Note: the PDK is modified. The flow below ran on ASAP7 with modified .lib files, in which the cells' delays, pin capacitances and power were randomly rescaled. The results are therefore not those of the original ASAP7. The other PDK files (.lef, .gds, wire RC) are unchanged.

$ cat config.mk
export PLATFORM = asap7
export DESIGN_NAME = multicycle_ctrl
export DESIGN_NICKNAME = d
export VERILOG_FILES = /design/src/rtl/multicycle_ctrl.sv
export SDC_FILE = /design/constraint.sdc
export NUM_CORES = 1
export LEC_CHECK = 0
export BC_NLDM_LIB_FILES = /design/modified/asap7sc7p5t_AO_RVT_FF_nldm_211120.lib /design/modified/asap7sc7p5t_INVBUF_RVT_FF_nldm_220122.lib /design/modified/asap7sc7p5t_OA_RVT_FF_nldm_211120.lib /design/modified/asap7sc7p5t_SIMPLE_RVT_FF_nldm_211120.lib /design/modified/asap7sc7p5t_SEQ_RVT_FF_nldm_220123.lib
export BUFFER_PORTS_ARGS = -buffer_cell BUFx2_ASAP7_75t_R
export CELL_PAD_IN_SITES_DETAIL_PLACEMENT = 0
export CELL_PAD_IN_SITES_GLOBAL_PLACEMENT = 1
export CORE_AREA = 1.2 1.2 10.6 10.8
export CORNER = BC
export CTS_CLUSTER_DIAMETER = 5
export DETAILED_ROUTE_END_ITERATION = 6
export DIE_AREA = 0 0 11.8 12
export GPL_TIMING_DRIVEN = 1
export HOLD_SLACK_MARGIN = 3.0
export PLACE_DENSITY_LB_ADDON = 0.2
export SYNTH_ARGS = -nofsm -noshare
export SYNTH_HDL_FRONTEND = slang
export SYNTH_SLANG_ARGS = --single-unit
$ cat constraint.sdc
# times in ps, capacitances in fF
create_clock -name Clk -period 310 [get_ports Clk]
set_clock_uncertainty 10 [all_clocks]
set_input_delay 31 -clock Clk [delete_from_list [all_inputs] [get_ports Clk]]
set_output_delay 31 -clock Clk [all_outputs]
set_load 1 [all_outputs]
$ cat src/rtl/multicycle_ctrl.sv
// multicycle_ctrl: multi-cycle RV32I control FSM with a shared memory port.
// It handles the memory handshake timeout, traps, and counts retired instructions.
// Optional build macro MULTICYCLE_LUI_EN makes LUI (0110111) a legal opcode.
module multicycle_ctrl #(
    parameter int unsigned TMO_W       = 4,
    parameter int unsigned MEM_TIMEOUT = 15,
    parameter int unsigned CNT_W       = 32
) (
    input  logic             Clk,
    input  logic             Rst,
    input  logic [6:0]       Opcode,
    input  logic [2:0]       Funct3,
    input  logic             Zero,
    input  logic             Mem_ready,
    output logic             MemReq,
    output logic             MemWe,
    output logic             IorD,
    output logic             IRWrite,
    output logic             PCWrite,
    output logic             PCSrc,
    output logic [1:0]       ALUSrcA,
    output logic [1:0]       ALUSrcB,
    output logic [1:0]       ALUOp,
    output logic             RegWrite,
    output logic [1:0]       MemtoReg,
    output logic             Trap,
    output logic [1:0]       Trap_cause,
    output logic [CNT_W-1:0] Retired
);

    typedef enum logic [3:0] {
        S_IDLE, S_FETCH, S_DECODE, S_MEMADR, S_MEMRD, S_MEMWR, S_WB_MEM,
        S_EXEC_R, S_EXEC_I, S_WB_ALU, S_BRANCH, S_JAL, S_TRAP
    } state_t;

    localparam logic [6:0] OP_R   = 7'b0110011;
    localparam logic [6:0] OP_I   = 7'b0010011;
    localparam logic [6:0] OP_LD  = 7'b0000011;
    localparam logic [6:0] OP_ST  = 7'b0100011;
    localparam logic [6:0] OP_BR  = 7'b1100011;
    localparam logic [6:0] OP_JAL = 7'b1101111;
`ifdef MULTICYCLE_LUI_EN
    localparam logic [6:0] OP_LUI = 7'b0110111;
`endif

    localparam logic [TMO_W-1:0] TMO_LIM = TMO_W'(MEM_TIMEOUT);

    localparam logic [1:0] C_ILLEGAL = 2'd1;
    localparam logic [1:0] C_TIMEOUT = 2'd2;
    localparam logic [1:0] C_BRF3    = 2'd3;

    state_t           r_state;
    state_t           w_next;
    logic [TMO_W-1:0] r_tmo;
    logic             r_trap;
    logic [1:0]       r_cause;
    logic [CNT_W-1:0] r_retired;
    logic             w_wait;
    logic             w_tmo_hit;
    logic             w_trap_set;
    logic [1:0]       w_cause;
    logic             w_retire;

    assign w_tmo_hit  = (r_tmo == TMO_LIM);
    assign Trap       = r_trap;
    assign Trap_cause = r_cause;
    assign Retired    = r_retired;

    // Next-state and control outputs decoded from the current state.
    always_comb begin
        w_next     = r_state;
        w_wait     = 1'b0;
        w_trap_set = 1'b0;
        w_cause    = 2'd0;
        w_retire   = 1'b0;
        MemReq     = 1'b0;
        MemWe      = 1'b0;
        IorD       = 1'b0;
        IRWrite    = 1'b0;
        PCWrite    = 1'b0;
        PCSrc      = 1'b0;
        ALUSrcA    = 2'd0;
        ALUSrcB    = 2'd0;
        ALUOp      = 2'd0;
        RegWrite   = 1'b0;
        MemtoReg   = 2'd0;
        case (r_state)
            S_IDLE: w_next = S_FETCH;
            S_FETCH: begin
                MemReq  = 1'b1;
                ALUSrcB = 2'd1;
                w_wait  = 1'b1;
                if (Mem_ready) begin
                    IRWrite = 1'b1;
                    PCWrite = 1'b1;
                    w_next  = S_DECODE;
                end else if (w_tmo_hit) begin
                    w_next     = S_TRAP;
                    w_trap_set = 1'b1;
                    w_cause    = C_TIMEOUT;
                end
            end
            S_DECODE: begin
                ALUSrcA = 2'd2;
                ALUSrcB = 2'd2;
                case (Opcode)
                    OP_R:         w_next = S_EXEC_R;
                    OP_I:         w_next = S_EXEC_I;
`ifdef MULTICYCLE_LUI_EN
                    OP_LUI:       w_next = S_EXEC_I;
`endif
                    OP_LD, OP_ST: w_next = S_MEMADR;
                    OP_BR:        w_next = S_BRANCH;
                    OP_JAL:       w_next = S_JAL;
                    default: begin
                        w_next     = S_TRAP;
                        w_trap_set = 1'b1;
                        w_cause    = C_ILLEGAL;
                    end
                endcase
            end
            S_MEMADR: begin
                ALUSrcA = 2'd1;
                ALUSrcB = 2'd2;
                w_next  = (Opcode == OP_LD) ? S_MEMRD : S_MEMWR;
            end
            S_MEMRD, S_MEMWR: begin
                MemReq = 1'b1;
                IorD   = 1'b1;
                MemWe  = (r_state == S_MEMWR);
                w_wait = 1'b1;
                if (Mem_ready) begin
                    if (r_state == S_MEMRD) begin
                        w_next = S_WB_MEM;
                    end else begin
                        w_next   = S_FETCH;
                        w_retire = 1'b1;
                    end
                end else if (w_tmo_hit) begin
                    w_next     = S_TRAP;
                    w_trap_set = 1'b1;
                    w_cause    = C_TIMEOUT;
                end
            end
            S_WB_MEM: begin
                RegWrite = 1'b1;
                MemtoReg = 2'd1;
                w_next   = S_FETCH;
                w_retire = 1'b1;
            end
            S_EXEC_R: begin
                ALUSrcA = 2'd1;
                ALUOp   = 2'b10;
                w_next  = S_WB_ALU;
            end
            S_EXEC_I: begin
                ALUSrcA = 2'd1;
                ALUSrcB = 2'd2;
                ALUOp   = 2'b10;
`ifdef MULTICYCLE_LUI_EN
                // LUI adds the immediate to a constant zero operand.
                if (Opcode == OP_LUI) begin
                    ALUSrcA = 2'd3;
                    ALUOp   = 2'b00;
                end
`endif
                w_next = S_WB_ALU;
            end
            S_WB_ALU: begin
                RegWrite = 1'b1;
                w_next   = S_FETCH;
                w_retire = 1'b1;
            end
            S_BRANCH: begin
                ALUSrcA = 2'd1;
                ALUOp   = 2'b01;
                PCSrc   = 1'b1;
                case (Funct3)
                    3'b000: begin
                        PCWrite  = Zero;
                        w_next   = S_FETCH;
                        w_retire = 1'b1;
                    end
                    3'b001: begin
                        PCWrite  = ~Zero;
                        w_next   = S_FETCH;
                        w_retire = 1'b1;
                    end
                    default: begin
                        w_next     = S_TRAP;
                        w_trap_set = 1'b1;
                        w_cause    = C_BRF3;
                    end
                endcase
            end
            S_JAL: begin
                RegWrite = 1'b1;
                MemtoReg = 2'd2;
                PCWrite  = 1'b1;
                PCSrc    = 1'b1;
                w_next   = S_FETCH;
                w_retire = 1'b1;
            end
            S_TRAP:  w_next = S_TRAP;
            default: w_next = S_IDLE;
        endcase
    end

    // State register.
    always_ff @(posedge Clk or posedge Rst) begin
        if (Rst) r_state <= S_IDLE;
        else     r_state <= w_next;
    end

    // Wait-state counter: counts unanswered memory cycles only.
    always_ff @(posedge Clk or posedge Rst) begin
        if (Rst)
            r_tmo <= '0;
        else if (w_wait && !Mem_ready && !w_tmo_hit)
            r_tmo <= r_tmo + TMO_W'(1);
        else
            r_tmo <= '0;
    end

    // Sticky trap flag and cause, latched on entry to TRAP.
    always_ff @(posedge Clk or posedge Rst) begin
        if (Rst) begin
            r_trap  <= 1'b0;
            r_cause <= 2'd0;
        end else if (w_trap_set) begin
            r_trap  <= 1'b1;
            r_cause <= w_cause;
        end
    end

    // Retired-instruction counter, wraps naturally.
    always_ff @(posedge Clk or posedge Rst) begin
        if (Rst)           r_retired <= '0;
        else if (w_retire) r_retired <= r_retired + CNT_W'(1);
    end

endmodule

$ cat asap7_excerpts/config.mk
# Excerpt of asap7/config.mk
# A value set with ?= is a default, which the design's own settings replace.
export DONT_USE_CELLS          = *x1p*_ASAP7* *xp*_ASAP7*
export DONT_USE_CELLS          += SDF* ICG*
export MIN_ROUTING_LAYER       ?= M2
export MIN_CLK_ROUTING_LAYER   ?= M4
export MAX_ROUTING_LAYER       ?= M7
$ cat asap7_excerpts/tech.lef
# Excerpt of asap7/lef/asap7_tech_1x_201209.lef
LAYER M2
  TYPE ROUTING ;
  DIRECTION HORIZONTAL ;
  WIDTH 0.018 ;
  PITCH 0.045 0.036 ;
END M2
LAYER M3
  TYPE ROUTING ;
  DIRECTION VERTICAL ;
  PITCH 0.036 ;
  WIDTH 0.018 ;
END M3
LAYER M4
  TYPE ROUTING ;
  DIRECTION HORIZONTAL ;
  PITCH 0.048 ;
  WIDTH 0.024 ;
END M4
LAYER M5
  TYPE ROUTING ;
  DIRECTION VERTICAL ;
  PITCH 0.048 ;
  WIDTH 0.024 ;
END M5
LAYER M6
  TYPE ROUTING ;
  DIRECTION HORIZONTAL ;
  PITCH 0.064 ;
  WIDTH 0.032 ;
END M6
LAYER M7
  TYPE ROUTING ;
  DIRECTION VERTICAL ;
  PITCH 0.064 ;
  WIDTH 0.032 ;
  TYPE ROUTING ;
  DIRECTION VERTICAL ;
END M7
# Excerpt of asap7/lef/asap7sc7p5t_28_R_1x_220121a.lef
SITE asap7sc7p5t
  CLASS CORE ;
  SIZE 0.054 BY 0.270 ;
END asap7sc7p5t
$ cat asap7_excerpts/setRC.tcl
# Excerpt of asap7/setRC.tcl
# Resistance in kohm and capacitance in fF, per um of wire. Final timing uses extracted values instead.
set_layer_rc -layer M2 -resistance 4.62311E-02 -capacitance 1.84542E-01
set_layer_rc -layer M3 -resistance 3.63251E-02 -capacitance 1.53955E-01
set_layer_rc -layer M4 -resistance 2.03083E-02 -capacitance 1.89434E-01
set_layer_rc -layer M5 -resistance 1.93005E-02 -capacitance 1.71593E-01
set_layer_rc -layer M6 -resistance 1.18619E-02 -capacitance 1.76146E-01
set_layer_rc -layer M7 -resistance 1.25311E-02 -capacitance 1.47030E-01
set_wire_rc -signal -resistance 3.23151E-02 -capacitance 1.73323E-01
set_wire_rc -clock -resistance 5.13971E-02 -capacitance 1.44549E-01
$ cat asap7_excerpts/modified/cells.lib
/* modified .lib: these are not the original PDK's values */
/* Excerpt of the modified library that the flow read. It holds, for a selection of cell families,
   the type with the most instances after synthesis of the first run. Some cells of the worst setup
   path after synthesis of the first run are included. Some of that path's arcs have their delay
   table, with only the index points near the path's slews and loads. The other tables are samples,
   cut to their first index points. Units and nominal conditions, the same in each file, are given
   once. Other cells, attributes and tables are omitted. */
/* /design/modified/asap7sc7p5t_AO_RVT_FF_nldm_211120.lib (modified) */
library (asap7sc7p5t_AO_RVT_FF_nldm_211120) {
  delay_model : table_lookup;
  capacitive_load_unit (1,ff);
  leakage_power_unit : "1pW";
  time_unit : "1ps";
  voltage_unit : "1V";
  nom_voltage : 0.77;
  lu_table_template (delay_template_7x7_x1) {
    variable_1 : input_net_transition;
    variable_2 : total_output_net_capacitance;
  }
  cell (AO21x1_ASAP7_75t_R) {
    area : 0.08748;
    leakage_power () {
      value : 72.1733;
    }
    pin (Y) {
      direction : output;
      function : "(A1 * A2) + (B)";
      timing () {
        related_pin : "A1";
        timing_sense : positive_unate;
        timing_type : combinational;
        cell_rise (delay_template_7x7_x1) {
          index_1 ("5, 10");
          index_2 ("0.72, 1.44, 2.88");
          values ( \
            "19.5657, 23.1752, 29.6403", \
            "20.9589, 24.5742, 31.0308" \
          );
        }
      }
    }
    pin (A1) {
      direction : input;
      capacitance : 0.489806;
    }
    pin (A2) {
      direction : input;
      capacitance : 0.500997;
    }
    pin (B) {
      direction : input;
      capacitance : 0.501226;
    }
  }
}
/* /design/modified/asap7sc7p5t_INVBUF_RVT_FF_nldm_220122.lib (modified) */
library (asap7sc7p5t_INVBUF_RVT_FF_nldm_211120) {
  lu_table_template (delay_template_7x7_x1) {
    variable_1 : input_net_transition;
    variable_2 : total_output_net_capacitance;
  }
  power_lut_template (power_template_7x7_x1) {
    variable_1 : input_transition_time;
    variable_2 : total_output_net_capacitance;
  }
  cell (BUFx2_ASAP7_75t_R) {
    area : 0.0729;
    leakage_power () {
      value : 66.1037;
    }
    pin (Y) {
      direction : output;
      function : "A";
    }
    pin (A) {
      direction : input;
      capacitance : 0.600124;
    }
  }
  cell (BUFx6f_ASAP7_75t_R) {
    area : 0.1458;
    pin (Y) {
      direction : output;
      function : "A";
      timing () {
        related_pin : "A";
        timing_sense : positive_unate;
        timing_type : combinational;
        cell_rise (delay_template_7x7_x1) {
          index_1 ("20, 40");
          index_2 ("5.76, 11.52, 23.04");
          values ( \
            "20.5701, 24.1089, 30.674", \
            "24.8307, 28.4581, 35.0209" \
          );
        }
      }
    }
    pin (A) {
      direction : input;
      capacitance : 1.38649;
    }
  }
  cell (INVx1_ASAP7_75t_R) {
    area : 0.04374;
    leakage_power () {
      value : 45.3365;
    }
    pin (Y) {
      direction : output;
      function : "!A";
      timing () {
        related_pin : "A";
        timing_sense : negative_unate;
        timing_type : combinational;
        cell_rise (delay_template_7x7_x1) {
          index_1 ("5, 10");
          index_2 ("0.72, 1.44");
          values ( \
            "5.09658, 7.03448", \
            "6.54694, 8.68469" \
          );
        }
      }
      internal_power () {
        related_pin : "A";
        rise_power (power_template_7x7_x1) {
          index_1 ("5, 10, 20");
          index_2 ("0.72, 1.44");
          values ( \
            "0.151431, 0.15596", \
            "0.145802, 0.148527", \
            "0.147768, 0.148833" \
          );
        }
      }
    }
    pin (A) {
      direction : input;
      capacitance : 0.587996;
    }
  }
}
/* /design/modified/asap7sc7p5t_OA_RVT_FF_nldm_211120.lib (modified) */
library (asap7sc7p5t_OA_RVT_FF_nldm_211120) {
  lu_table_template (delay_template_7x7_x1) {
    variable_1 : input_net_transition;
    variable_2 : total_output_net_capacitance;
  }
  cell (OAI21x1_ASAP7_75t_R) {
    area : 0.11664;
    leakage_power () {
      value : 76.0069;
    }
    pin (Y) {
      direction : output;
      function : "(!A1 * !A2) + (!B)";
      timing () {
        related_pin : "A1";
        timing_sense : negative_unate;
        timing_type : combinational;
        cell_rise (delay_template_7x7_x1) {
          index_1 ("5, 10");
          index_2 ("0.72, 1.44, 2.88");
          values ( \
            "6.48048, 8.10903, 11.2599", \
            "7.76009, 9.36309, 12.5236" \
          );
        }
      }
    }
    pin (A1) {
      direction : input;
      capacitance : 1.33835;
    }
    pin (A2) {
      direction : input;
      capacitance : 1.16523;
    }
    pin (B) {
      direction : input;
      capacitance : 1.4892;
    }
  }
}
/* /design/modified/asap7sc7p5t_SIMPLE_RVT_FF_nldm_211120.lib (modified) */
library (asap7sc7p5t_SIMPLE_RVT_FF_nldm_250407) {
  lu_table_template (delay_template_7x7) {
    variable_1 : input_net_transition;
    variable_2 : total_output_net_capacitance;
  }
  power_lut_template (power_template_7x7) {
    variable_1 : input_transition_time;
    variable_2 : total_output_net_capacitance;
  }
  cell (AND2x2_ASAP7_75t_R) {
    area : 0.08748;
    cell_leakage_power : 97.7868;
    leakage_power () {
      value : 97.7868;
    }
    pin (Y) {
      direction : output;
      function : "(A * B)";
    }
    pin (A) {
      direction : input;
      capacitance : 0.62208;
    }
    pin (B) {
      direction : input;
      capacitance : 0.634712;
    }
  }
  cell (AND4x1_ASAP7_75t_R) {
    area : 0.10206;
    pin (Y) {
      direction : output;
      function : "(A * B * C * D)";
      timing () {
        related_pin : "B";
        timing_sense : positive_unate;
        timing_type : combinational;
        cell_rise (delay_template_7x7) {
          index_1 ("20, 40");
          index_2 ("0.72, 1.44");
          values ( \
            "31.807, 35.7522", \
            "36.0572, 40.1159" \
          );
        }
      }
    }
    pin (A) {
      direction : input;
      capacitance : 0.723349;
    }
    pin (B) {
      direction : input;
      capacitance : 0.675245;
    }
    pin (C) {
      direction : input;
      capacitance : 0.673322;
    }
    pin (D) {
      direction : input;
      capacitance : 0.693062;
    }
  }
  cell (NAND2x1_ASAP7_75t_R) {
    area : 0.08748;
    cell_leakage_power : 58.4182;
    leakage_power () {
      value : 58.4182;
    }
    pin (Y) {
      direction : output;
      function : "(!A) + (!B)";
      timing () {
        related_pin : "B";
        timing_sense : negative_unate;
        timing_type : combinational;
        cell_fall (delay_template_7x7) {
          index_1 ("5, 10, 20, 40");
          index_2 ("0.72, 1.44");
          values ( \
            "5.99395, 7.79938", \
            "7.33323, 9.49528", \
            "8.88123, 11.7512", \
            "10.6363, 14.4879" \
          );
        }
      }
    }
    pin (A) {
      direction : input;
      capacitance : 1.1653;
    }
    pin (B) {
      direction : input;
      capacitance : 1.16699;
    }
  }
  cell (NOR2x1_ASAP7_75t_R) {
    area : 0.08748;
    cell_leakage_power : 38.0745;
    leakage_power () {
      value : 38.0745;
    }
    pin (Y) {
      direction : output;
      function : "(!A * !B)";
      timing () {
        related_pin : "A";
        timing_sense : negative_unate;
        timing_type : combinational;
        cell_rise (delay_template_7x7) {
          index_1 ("5, 10, 20");
          index_2 ("0.72, 1.44");
          values ( \
            "9.06105, 11.5838", \
            "10.6886, 13.2919", \
            "12.7854, 15.8892" \
          );
        }
      }
    }
    pin (A) {
      direction : input;
      capacitance : 0.893341;
    }
    pin (B) {
      direction : input;
      capacitance : 0.905436;
    }
  }
  cell (OR3x1_ASAP7_75t_R) {
    area : 0.08748;
    cell_leakage_power : 107.754;
    leakage_power () {
      value : 107.754;
    }
    pin (Y) {
      direction : output;
      function : "(A) + (B) + (C)";
    }
    pin (A) {
      direction : input;
      capacitance : 0.53603;
    }
    pin (B) {
      direction : input;
      capacitance : 0.502813;
    }
    pin (C) {
      direction : input;
      capacitance : 0.52994;
    }
  }
  cell (OR3x2_ASAP7_75t_R) {
    area : 0.10206;
    pin (Y) {
      direction : output;
      function : "(A) + (B) + (C)";
      timing () {
        related_pin : "C";
        timing_sense : positive_unate;
        timing_type : combinational;
        cell_fall (delay_template_7x7) {
          index_1 ("10, 20");
          index_2 ("2.88, 5.76, 11.52");
          values ( \
            "28.807, 33.6158, 41.7074", \
            "30.5364, 35.3523, 43.434" \
          );
        }
      }
    }
    pin (A) {
      direction : input;
      capacitance : 0.536748;
    }
    pin (B) {
      direction : input;
      capacitance : 0.50277;
    }
    pin (C) {
      direction : input;
      capacitance : 0.527595;
    }
  }
  cell (TIEHIx1_ASAP7_75t_R) {
    area : 0.04374;
    cell_leakage_power : 0.709174;
    leakage_power () {
      value : 0.709174;
    }
    pin (H) {
      direction : output;
      function : "1";
    }
  }
  cell (XNOR2x2_ASAP7_75t_R) {
    area : 0.16038;
    cell_leakage_power : 182.151;
    leakage_power () {
      value : 182.151;
    }
    pin (Y) {
      direction : output;
      function : "(A * B) + (!A * !B)";
      timing () {
        related_pin : "B";
        timing_sense : non_unate;
        timing_type : combinational;
        cell_rise (delay_template_7x7) {
          index_1 ("5, 10, 20");
          index_2 ("1.44, 2.88");
          values ( \
            "22.5112, 25.0344", \
            "24.1403, 26.6557", \
            "27.0644, 29.5782" \
          );
        }
      }
      internal_power () {
        related_pin : "B";
        rise_power (power_template_7x7) {
          index_1 ("5, 10, 20");
          index_2 ("1.44, 2.88, 5.76");
          values ( \
            "1.51189, 1.53575, 1.556", \
            "1.49744, 1.51988, 1.54136", \
            "1.48869, 1.51157, 1.53326" \
          );
        }
      }
    }
    pin (A) {
      direction : input;
      capacitance : 1.12553;
    }
    pin (B) {
      direction : input;
      capacitance : 1.05491;
    }
  }
}
/* /design/modified/asap7sc7p5t_SEQ_RVT_FF_nldm_220123.lib (modified) */
library (asap7sc7p5t_SEQ_RVT_FF_nldm_220123) {
  lu_table_template (delay_template_7x7) {
    variable_1 : input_net_transition;
    variable_2 : total_output_net_capacitance;
  }
  power_lut_template (passive_power_template_7x1) {
    variable_1 : input_transition_time;
  }
  cell (DFFASRHQNx1_ASAP7_75t_R) {
    area : 0.37908;
    leakage_power () {
      value : 175.417;
    }
    pin (QN) {
      direction : output;
      function : "IQN";
      timing () {
        related_pin : "CLK";
        timing_sense : non_unate;
        timing_type : rising_edge;
        cell_rise (delay_template_7x7) {
          index_1 ("5, 10");
          index_2 ("2.88, 5.76, 11.52");
          values ( \
            "60.197, 72.7784, 94.1803", \
            "62.1834, 74.7622, 96.2122" \
          );
        }
      }
    }
    pin (CLK) {
      direction : input;
      capacitance : 0.372332;
      internal_power () {
        when : "(!D * !RESETN * !SETN * !QN)";
        rise_power (passive_power_template_7x1) {
          index_1 ("5, 10");
          values ( \
            "0.411435, 0.405482" \
          );
        }
      }
    }
    pin (D) {
      direction : input;
      capacitance : 0.461337;
    }
    pin (RESETN) {
      direction : input;
      capacitance : 0.594153;
    }
    pin (SETN) {
      direction : input;
      capacitance : 0.8617;
    }
    ff (IQN,IQNN) {
      clear : "!SETN";
      clocked_on : "CLK";
      next_state : "!D";
      preset : "!RESETN";
    }
  }
}
Results with the modified .lib:
=== The excerpt's cells in the synthesized netlist of the first run ===
{| class="wikitable"
|+ Instances and area
! cell !! number !! total area (um^2)
|-
| INVx1 || 47 || 2.056
|-
| DFFASRHQNx1 || 43 || 16.300
|-
| XNOR2x2 || 28 || 4.491
|-
| OR3x1 || 21 || 1.837
|-
| AND2x2 || 14 || 1.225
|-
| NOR2x1 || 12 || 1.050
|-
| AO21x1 || 11 || 0.962
|-
| NAND2x1 || 8 || 0.700
|-
| OAI21x1 || 5 || 0.583
|-
| AND4x1 || 4 || 0.408
|-
| BUFx2 || 4 || 0.292
|-
| BUFx6f || 3 || 0.437
|-
| OR3x2 || 2 || 0.204
|-
| TIEHIx1 || 1 || 0.044
|-
| types not in the excerpt (18) || 65 || 7.275
|-
| all cells || 268 || 37.864
|}

=== Slew, load and delay along the worst setup path after synthesis of the first run ===
Ideal clock, no wire load.

* Path type: reg2reg
* Launch clock arrival: 0.0 ps

{| class="wikitable"
|+ Arcs
! cell !! timing arc !! edge in and out !! slew at the input (ps) !! fanout !! load (fF) !! cell delay (ps)
|-
| DFFASRHQNx1 || CLK -> QN || rise -> rise || 0.0 || 3 || 3.15 || 59.4
|-
| BUFx6f || A -> Y || rise -> rise || 37.7 || 10 || 8.73 || 26.2
|-
| NAND2x1 || B -> Y || rise -> fall || 15.7 || 2 || 1.06 || 9.4
|-
| OR3x2 || C -> Y || fall -> fall || 15.8 || 4 || 3.61 || 31.0
|-
| NAND3x1 || B -> Y || fall -> rise || 16.4 || 2 || 1.17 || 16.8
|-
| BUFx2 || A -> Y || rise -> rise || 21.5 || 10 || 6.70 || 30.3
|-
| AND4x1 || B -> Y || rise -> rise || 27.7 || 1 || 1.05 || 35.3
|-
| XNOR2x2 || B -> Y || rise -> rise || 17.5 || 1 || 0.46 || 24.6
|}

* Data arrival time: 233.0 ps
* Data required time: 280.9 ps
* Setup slack: 47.8 ps

Results with the modified .lib:
==> implementation parameters, run 1 <==
Parameter                              Value

Outcome
  Outcome ... completed

Pwr
  Worst IR drop on VDD ... about 4.3 mV
  PD cells ... ~21000 nW/µm²
  Pleak ... 29.1 nW

Layout
  Finished Layout Cells ... 452
  Diodes inserted ... 0
  Total of fill cells in the finished design ... 549
  Total non-filler cell area in the finished layout ... 47.2 µm²
  Synth-to-Final Area Change ... 24.8%
  Commonest non-fill, non-tap cells in the layout ... BUFx2, INVx1, DFFASRHQNx1, TIEHIx1, XNOR2x2
  Commonest non-fill, non-tap cell in the layout ... BUFx2
  Fraction of final layout cells with drive strength greater than 1 ... 0.372
  Post-layout net count ... 395

Clock network
  CTS HTree Levels ... 2
  Worst skew pair latency ... 48 ps
  CTS tree ... built
  Clock Sink Count ... 43
  Cts bufs inserted ... 5
  Post-CTS clock slew at the launch and capture registers of the worst setup and hold paths ... 31 ps
  Clock root buffer ... BUFx2
  Worst-case clock buffer depth ... 2

Min path
  Type of the most critical hold path ... input port to asynchronous set/reset pin

GRT
  Largest net degree at the start of global routing ... 44
  Global-route wire length before repair ... 1.20 mm
  Number of global-route vias before repair ... 2619
  Overflow after GRT ... 0
  Overall Global Routing Usage ... 0.0636

Synthesis
  Xor/xnor share of the synthesized area ... 0.141
  Post-synthesis simple-gate area fraction ... 0.263
  Yosys synthesis warning count ... 1
  Combinational family with the most area after synthesis ... simple AND/OR/NAND/NOR gates
  Adder-cell share of the synthesized area ... 0
  Distinct cell type count of the synthesized netlist ... 32
  Leading cell types by total area after synthesis ... DFFASRHQNx1, XNOR2x2, INVx1
  Avg Cell Area, Syn ... ~0.14 µm²
  Post-synthesis sequential element count ... 43
  Dominant cell type by area after synthesis ... DFFASRHQNx1
  Number of cells produced by synthesis ... 268
  Share of async-settable or async-resettable flops after synthesis ... 1.00
  Compound-gate portion of the synthesized area ... 0.0847
  Top cell type's share of synthesized area ... 0.430
  Part of the Yosys area used for sequential elements ... 0.430
  Synth Cell Area ... between 30 and 40 µm²
  Prevailing post-synth register cell ... DFFASRHQNx1

Setup path
  Slowest cell on crit path ... DFFASRHQNx1
  Kind of end point of the critical path ... primary output
  Cells traversed along the worst timing path ... BUFx6f -> AND2x2 -> AND3x1 -> AND2x2 -> AO21x1 -> BUFx2
  Startpoint Class ... flip-flop
  Crit-path max FO ... 11
  Data required, critical path ... about 270 ps
  Most frequent cell on the critical path ... AND2x2
  CP Data Arrival Time ... 258 ps
  Kind of critical path ... flip-flop to primary output
  CP peak stage delay ... between 60 and 70 ps

Timing
  Rel. slew slack ... 0.350
  Fmax achieved ... around 3300 MHz
  Post-route clock period utilization ... 0.964
  Crit path time final ... 299 ps
  Final Hold Violating Endpoints ... 0
  Worst Max-Slew Pin Slew ... between 200 and 250 ps
  Final count of negative-setup-slack endpoints ... 0
  Number of pins with negative max-slew slack in the final report ... 0
  Summed negative setup slack over all endpoints ... 0 ps
  Setup repair after global routing missed its margin ... false

Die
  Starting density of the core ... 0.429
  Number of I/O pins ... 64
  Die boundary width ... 11.8 µm
  Chip Height ... 12 µm
  Floorplan Core Area ... roughly 90 µm²
  DIE AREA ... 142 µm²
  Placement row count ... 35

Placed design
  Number of cells after detailed placement ... 439
  Post-detail-place hpwl ... 579 µm
  Area post-placement ... about 46 µm²
  Weighted congestion reported at the end of routability-driven placement ... between 0.5 and 0.6
  Count of input and output buffers ... 63

Detailed routing
  Vias after detailed routing ... 2741
  Residual DRC ... 0
  Via density per instance ... between 6 and 7
  Total iterations of the first detailed-routing run ... 4
  Iteration-0 DRC Markers ... 38
  DR WL/cell ... 1.64 µm
  Total routed wirelength ... 742 µm
  ANT nets after route ... 0

Run
  MaxCap Viol Count ... 0
-- cell families (layout without fill, tap and decap cells) --
group / after synthesis / after routing
simple gates: 106 / 106
buf+inv: 57 / 129
flops: 43 / 43
xor+xnor: 33 / 33
compound gates: 28 / 28
other cells: 1 / 43
-- power breakdown --
group | internal, mW | switching (mW)
Sequential | 0.304 | 0.0408
Clock | 0.0910 | 0.0576
Combinational | 0.315 | 0.194
Total | 0.710 | 0.292
-- synth_stat cells, drive strengths merged (5+ instances only) --
cell type and count:
OAI21 5, AND3 14, NAND2 9, DFFASRHQN 43
INV 48, OR5 7, AO21 11, BUF 9
NOR2 12, OR2 6, XNOR2 31, OR3 23
OR4 14, AND2 14
-- per-layer routing --
| layer | track usage | vias to the layer above | wire length [µm] |
|---|---|---|---|
| M6 | 0 | 0 | 0 |
| M5 | 0.0230 | 0 | 31 |
| M4 | 0.0308 | 32 | 72 |
| M1 | - | 1064 | - |
| M2 | 0.127 | 1519 | 269 |
| M7 | 0 | - | 0 |
| M3 | 0.130 | 126 | 368 |
-- layout make-up --
cell class,count,area (µm²),share of cell area
clock buffer,8,0.831,0.0176
inverter,48,2.11,0.0448
multi-input combinational,167,18.6,0.393
sequential,43,16.3,0.345
tap,70,2.04,0.0432
tie,43,1.88,0.0398
timing repair buffer,73,5.51,0.117
-- worst paths after layout --
| kind | from | end | slack (ps) | depth (start not counted) |
|---|---|---|---|---|
| max | r_state[3] | PCWrite | 11 | 6 |
| min | Rst | Retired[9] | 12 | 2 |
| max reg2reg | r_state[0] | Trap_cause[1] | 19 | 7 |
| min reg2reg | Retired[12] | Retired[12] | 47 | 2 |
| max in group asynchronous | Rst | Retired[3] | 239 | 2 |
| min in group Clk | Mem_ready | r_tmo[1] | 16 | 4 |
-- state kept, by name (all words and copies together), names as in the netlist --
| name | count |
|---|---|
| Retired | 32 |
| Trap | 1 |
| Trap_cause | 2 |
| r_state | 4 |
| r_tmo | 4 |
-- critical path, delay by kind of cell, from the launching register on --
| kind | cells | cell delay, ps |
|---|---|---|
| AND/OR/NAND/NOR | 3 | 75 |
| AO/OA/AOI/OAI | 1 | 25 |
| buffers and inverters | 2 | 45 |
| flip-flops | 1 | 65 |
-- through the flow --
step            util  hold slack (ps)  total power, mW  setup WS (ps)
4_1_cts        0.533             14.4            0.995           2.81
6_report       0.535             12.4             1.00           11.1
3_5_place_dp   0.520             44.7            0.840           16.3
5_1_grt        0.535             13.0             1.03         0.0870
2_1_floorplan      -             33.5            0.726           47.8
3_3_place_gp   0.520             45.1            0.840           18.1
-- repair_timing --
action                     in CTS  in global routing
setup buffers                   3                  1
cloned                          0                  0
setup endpoints to repair       2                  4
hold endpoints to repair        2                  0
hold buffers                    1                  0
resized for setup               0                  2
(Power assumes the default switching activity.)
==> run 2: changes to the inputs <==
Settings changed: GPL_TIMING_DRIVEN 1 to 0.
Results with the modified .lib:
==> run 2 against run 1 <==
  * Worst setup slack better by 4.8 ps
  * First-iteration DRC count is 120% higher
  * Register-to-register slack better by 9 ps
  * Die area stayed put
  * Power is 4.3% lower
  * Utilization hardly changed
  * Design area hardly changed
  * Combinational power is 1% higher
  * Worst hold slack better by 1.5 ps
  * Critical path type unchanged
  * Largest cell class unchanged
==> implementation parameters, run 2 (synthesized netlist as in run 1, its figures left out) <==
Parameter                              Value

Pwr
  Sequential Power Share ... 0.357
  Net Sw Frac ... 0.303
  Part of the total power dissipated in combinational logic ... 0.535
  Pleak ... a little under 30 nW
  Worst IR drop on VDD ... between 3 and 4 mV
  Share of power burned in the clock network ... 0.107
  Internal power component ... roughly 0.67 mW
  PD cells ... ~20000 nW/µm²
  Power dissipated by switching net loads ... 0.290 mW

Setup path
  Cells traversed along the worst timing path ... BUFx3 -> AND2x4 -> AND3x1 -> AND2x2 -> AO21x1 -> BUFx2
  Reg-to-reg critical path endpoint ... Retired[30]
  Crit-path max FO ... 10
  Startpoint Class ... flip-flop
  Crit path buf inv count ... 2
  Critical R2R Launch ... r_state[2]
  Crit-path leading delay family ... simple AND/OR/NAND/NOR gates
  CP Data Arrival Time ... between 200 and 300 ps
  Data required, critical path ... 269 ps
  Kind of critical path ... flip-flop to primary output
  Kind of end point of the critical path ... primary output
  Register-to-Register Path Depth ... 6
  Slowest cell on crit path ... DFFASRHQNx1
  CP peak stage delay ... 60 ps
  Worst R2R Setup Slack ... 28 ps

GRT
  Largest net degree at the start of global routing ... 44
  Global-route wire length before repair ... 1.23 mm
  Overall Global Routing Usage ... 0.0645
  Overflow after GRT ... 0
  Number of global-route vias before repair ... 2671

Layout
  Total of fill cells in the finished design ... 540
  Synth-to-Final Area Change ... 24.8%
  Util after Layout ... 0.535
  Commonest non-fill, non-tap cell in the layout ... BUFx2
  Diodes inserted ... 0
  Commonest non-fill, non-tap cells in the layout ... BUFx2, INVx1, DFFASRHQNx1, TIEHIx1, XNOR2x2
  Post-layout net count ... just under 400
  Max reg flops ... 32
  Fraction of final layout cells with drive strength greater than 1 ... 0.371

Outcome
  Outcome ... completed

Placed design
  Post-detail-place hpwl ... 561 µm
  Count of input and output buffers ... 63
  Weighted congestion reported at the end of routability-driven placement ... 0.525
  Post-placement worst setup slack ... between 30 and 40 ps

Die
  Starting density of the core ... 0.429
  Die boundary width ... between 10 and 15 µm
  DIE AREA ... 142 µm²
  Floorplan Core Area ... 88.3 µm²
  Placement row count ... 35
  Number of I/O pins ... 64
  Chip Height ... 12 µm

Timing
  Crit path time final ... between 200 and 300 ps
  Min setup slack post-route ... 15.9 ps
  Worst Max-Slew Pin Slew ... ~210 ps
  Summed negative setup slack over all endpoints ... 0 ps
  Rel. slew slack ... 0.348
  Final Hold Violating Endpoints ... 0
  Number of pins with negative max-slew slack in the final report ... 0
  Post-route clock period utilization ... 0.949
  Setup repair after global routing missed its margin ... false
  Fmax achieved ... approximately 3400 MHz
  Final count of negative-setup-slack endpoints ... 0
  Worst hold margin ... approximately 14 ps

Detailed routing
  Total iterations of the first detailed-routing run ... 2
  Total routed wirelength ... roughly 730 µm
  DR WL/cell ... 1.60 µm
  Residual DRC ... 0
  Via density per instance ... roughly 6.0
  ANT nets after route ... 0
  Vias after detailed routing ... ~2700
  Iteration-0 DRC Markers ... 82

Clock network
  CTS tree ... built
  Worst skew pair latency ... 47 ps
  Post-CTS clock slew at the launch and capture registers of the worst setup and hold paths ... about 30 ps
  Clock root buffer ... BUFx2
  Worst-case clock buffer depth ... 2
  Clock Sink Count ... 43
  Cts bufs inserted ... 5
  CTS HTree Levels ... 2

Min path
  Type of the most critical hold path ... input port to asynchronous set/reset pin

Run
  MaxCap Viol Count ... 0
-- run 2: cell count changes in the layout (fill, tap and decap cells not counted) --
cell     before  now
BUFx12        1    0
AND2x2       14   13
INVx3         0    1
BUFx3         8    6
AND2x4        0    1
NAND2x1       7    8
BUFx6f        1    2
NAND2x2       2    1
BUFx2        69   73
INVx1        47   48
BUFx5         1    0
-- run 2: power by group through the flow --
stage                     Sequential (mW)  Combinational, mW  Clock (mW)
after global placement              0.353              0.498           0
after detailed placement            0.353              0.498           0
after CTS                           0.342              0.523       0.105
final                               0.343              0.513       0.103
after floorplan                     0.347              0.379           0
after global routing                0.347              0.535       0.111
-- run 2: cell type report --
type	instances	area, µm²	area share
clock inverters	2	0.117	0.00247
clock buffers	6	0.481	0.0102
repair buffers	68	5.02	0.106
plain buffers	8	0.758	0.0160
tie cells	43	1.88	0.0398
multi-input cells	167	18.6	0.393
flip-flops and latches	43	16.3	0.345
well taps	70	2.04	0.0432
inverters	48	2.11	0.0447
-- run 2: metal layers --
| layer | up-vias | wire (µm) | track usage |
|---|---|---|---|
| M3 | 134 | 350 | 0.126 |
| M1 | 1069 | - | - |
| M6 | 0 | 0 | 0 |
| M2 | 1508 | 273 | 0.140 |
| M7 | - | 0 | 0 |
| M4 | 30 | 77 | 0.0291 |
| M5 | 0 | 29 | 0.0221 |
-- run 2: worst max path at each step --
| stage | startpoint | end | slack, ps | cells after the start |
|---|---|---|---|---|
| 3_5_place_dp | r_state[0] | Retired[20] | 33 | 7 |
| 2_1_floorplan | r_state[0] | Retired[29] | 48 | 7 |
| 5_1_grt | r_state[3] | PCWrite | 5 | 6 |
| 4_1_cts | r_state[0] | PCWrite | 5 | 7 |
| 6_report | r_state[3] | PCWrite | 16 | 6 |
| 3_3_place_gp | r_state[0] | Retired[30] | 34 | 7 |
-- run 2: repair_timing --
| action | in CTS | in global routing |
|---|---|---|
| resized for setup | 0 | 1 |
| hold buffers | 1 | 0 |
| setup buffers | 4 | 0 |
| cloned | 0 | 0 |
| hold endpoints to repair | 2 | 0 |
| setup endpoints to repair | 2 | 1 |
-- run 2: through the flow --
stage / total power, mW / cell area (µm²) / cells
2_1_floorplan: 0.726 / 39.7 / 310
3_3_place_gp: 0.851 / 46.3 / 443
3_5_place_dp: 0.851 / 46.3 / 443
4_1_cts: 0.971 / 47.4 / 456
5_1_grt: 0.994 / 47.3 / 455
6_report: 0.959 / 47.3 / 455
==> run 3: changes to the inputs <==
==> constraint.sdc (replaced) <==
# times in ps, capacitances in fF
create_clock -name Clk -period 310 [get_ports Clk]
set_clock_uncertainty 10 [all_clocks]
set_input_delay 0 -clock Clk [delete_from_list [all_inputs] [get_ports Clk]]
set_output_delay 0 -clock Clk [all_outputs]
set_load 1 [all_outputs]
Results with the modified .lib:
==> run 3 against run 2 <==
  * Utilization rose by 0.78 points
  * Wire length is the same
  * Non-clock buffer count grew 10
  * Worst hold slack lost 4.5 ps
  * Sequential power is essentially flat
  * Power fell by 0.98%
  * Critical path type unchanged
  * Register-to-register slack barely moved
==> implementation parameters, run 3 (synthesized netlist as in run 1, its figures left out) <==
Parameter                              Value

Outcome
  Outcome ... completed

GRT
  Global-route wire length before repair ... 1.23 mm
  Overall Global Routing Usage ... 0.0644
  Largest net degree at the start of global routing ... between 40 and 50
  Overflow after GRT ... 0
  Number of global-route vias before repair ... 2708

Setup path
  Crit-path leading delay family ... flip-flops
  Cells traversed along the worst timing path ... BUFx3 -> AND2x2 -> AND3x1 -> AND2x2 -> AO21x1 -> BUFx2
  CP Data Arrival Time ... between 200 and 300 ps
  Kind of critical path ... flip-flop to primary output
  Kind of end point of the critical path ... primary output
  Reg-to-reg critical path endpoint ... Retired[30]
  Worst R2R Setup Slack ... 26 ps
  Slowest cell on crit path ... DFFASRHQNx1
  Critical R2R Launch ... r_state[2]
  CP peak stage delay ... 80 ps
  Data required, critical path ... 300 ps
  Register-to-Register Path Depth ... 6
  Crit-path max FO ... 10
  Crit path buf inv count ... 2
  Most frequent cell on the critical path ... AND2x2
  Startpoint Class ... flip-flop

Timing
  Final Hold Violating Endpoints ... 0
  Fmax achieved ... 3390 MHz
  Worst hold margin ... 9.44 ps
  Final count of negative-setup-slack endpoints ... 0
  Min setup slack post-route ... 14.7 ps
  Number of pins with negative max-slew slack in the final report ... 0
  Crit path time final ... roughly 300 ps
  Rel. slew slack ... 0.344
  Post-route clock period utilization ... 0.953
  Summed negative setup slack over all endpoints ... 0 ps
  Setup repair after global routing missed its margin ... false
  Worst Max-Slew Pin Slew ... 210 ps

Clock network
  Worst-case clock buffer depth ... 2
  CTS HTree Levels ... 2
  CTS-repair resized insts ... 0
  Cts bufs inserted ... 5
  Clock Sink Count ... between 40 and 50
  Worst skew pair latency ... 47 ps
  Setup Buffers After CTS ... 0
  CTS tree ... built
  Clock root buffer ... BUFx2
  Post-CTS clock slew at the launch and capture registers of the worst setup and hold paths ... 25 ps
  Hold_buf cts ... 13

Min path
  Worst-case hold path end point ... r_state[0]
  Type of the most critical hold path ... input port to flip-flop
  Worst hold path cell count ... 5
  Start point of the worst hold path ... Opcode[3]

Detailed routing
  Vias after detailed routing ... 2758
  Wire length on M3 ... 353 µm
  Total iterations of the first detailed-routing run ... 2
  Residual DRC ... 0
  Wire length on M2 ... 270 µm
  M4 wire length ... 76 µm
  Iteration-0 DRC Markers ... 88
  Total routed wirelength ... 730 µm
  Via density per instance ... 5.93
  DR WL/cell ... around 1.6 µm
  Highest routed layer ... M5
  ANT nets after route ... 0

Placed design
  Post-detail-place hpwl ... between 500 and 600 µm
  Weighted congestion reported at the end of routability-driven placement ... 0.525
  Count of input and output buffers ... 63
  Post-placement worst setup slack ... around 33 ps

Die
  Starting density of the core ... 0.429
  Number of I/O pins ... 64
  Placement row count ... 35
  Die boundary width ... 11.8 µm
  Floorplan Core Area ... 88.3 µm²
  Chip Height ... 12 µm
  DIE AREA ... 142 µm²

Layout
  Max reg flops ... 32
  Register area ... 16.3 µm²
  Post-layout net count ... 408
  Diodes inserted ... 0
  Fraction of final layout cells with drive strength greater than 1 ... 0.387
  Synth-to-Final Area Change ... 26.6%
  Multi-input gate area in the final layout ... 18.5 µm²
  Commonest non-fill, non-tap cell in the layout ... BUFx2
  Commonest non-fill, non-tap cells in the layout ... BUFx2, INVx1, DFFASRHQNx1, TIEHIx1, XNOR2x2
  Total of fill cells in the finished design ... 549
  Util after Layout ... 0.543

Pwr
  PD cells ... 19800 nW/µm²
  Pleak ... 29.5 nW
  Worst IR drop on VDD ... approximately 3.9 mV
  Design Power ... 0.950 mW

Run
  MaxCap Viol Count ... 0
-- run 3: worst max path at each step --
| stage | startpoint | end | slack, ps | cells past startpoint |
|---|---|---|---|---|
| after floorplan | r_state[0] | Retired[29] | 48 | 7 |
| after global placement | r_state[0] | Retired[30] | 34 | 7 |
| after detailed placement | r_state[0] | Retired[20] | 33 | 7 |
| after CTS | r_state[3] | PCWrite | 13 | 6 |
| after global routing | r_state[3] | PCWrite | 2 | 6 |
| final | r_state[3] | PCWrite | 15 | 6 |
-- run 3: power by group --
group          leakage [nW]  internal (mW)  switching [mW]
combinational          24.3          0.311           0.190
clock                 0.322         0.0467          0.0567
sequential             4.84          0.304          0.0408
-- run 3: stage by stage --
step / cells / cell area (µm²)
2_1_floorplan: 310 / 39.7
3_3_place_gp: 443 / 46.3
3_5_place_dp: 443 / 46.3
4_1_cts: 464 / 47.9
5_1_grt: 465 / 48.0
6_report: 465 / 48.0
-- run 3: routing by layer --
metal,global-route usage,up-vias
M2,0.137,1513
M1,-,1089
M5,0.0221,0
M6,0,0
M7,0,-
M4,0.0293,27
M3,0.127,129
-- run 3: worst min-delay path: stages --
cell      delay [ps]
BUFx2             16
NAND2x1            9
OR5x1             16
AOI221x1          16
OR4x1             27
-- run 3: area by class of cell --
cell class / count / share of cell area
Multi-Input combinational cell: 167 / 0.386
Inverter: 48 / 0.0441
Tie cell: 43 / 0.0392
Buffer: 9 / 0.0189
Clock inverter: 2 / 0.00243
Clock buffer: 6 / 0.0100
Timing Repair Buffer: 77 / 0.117
Tap cell: 70 / 0.0426
Sequential cell: 43 / 0.340
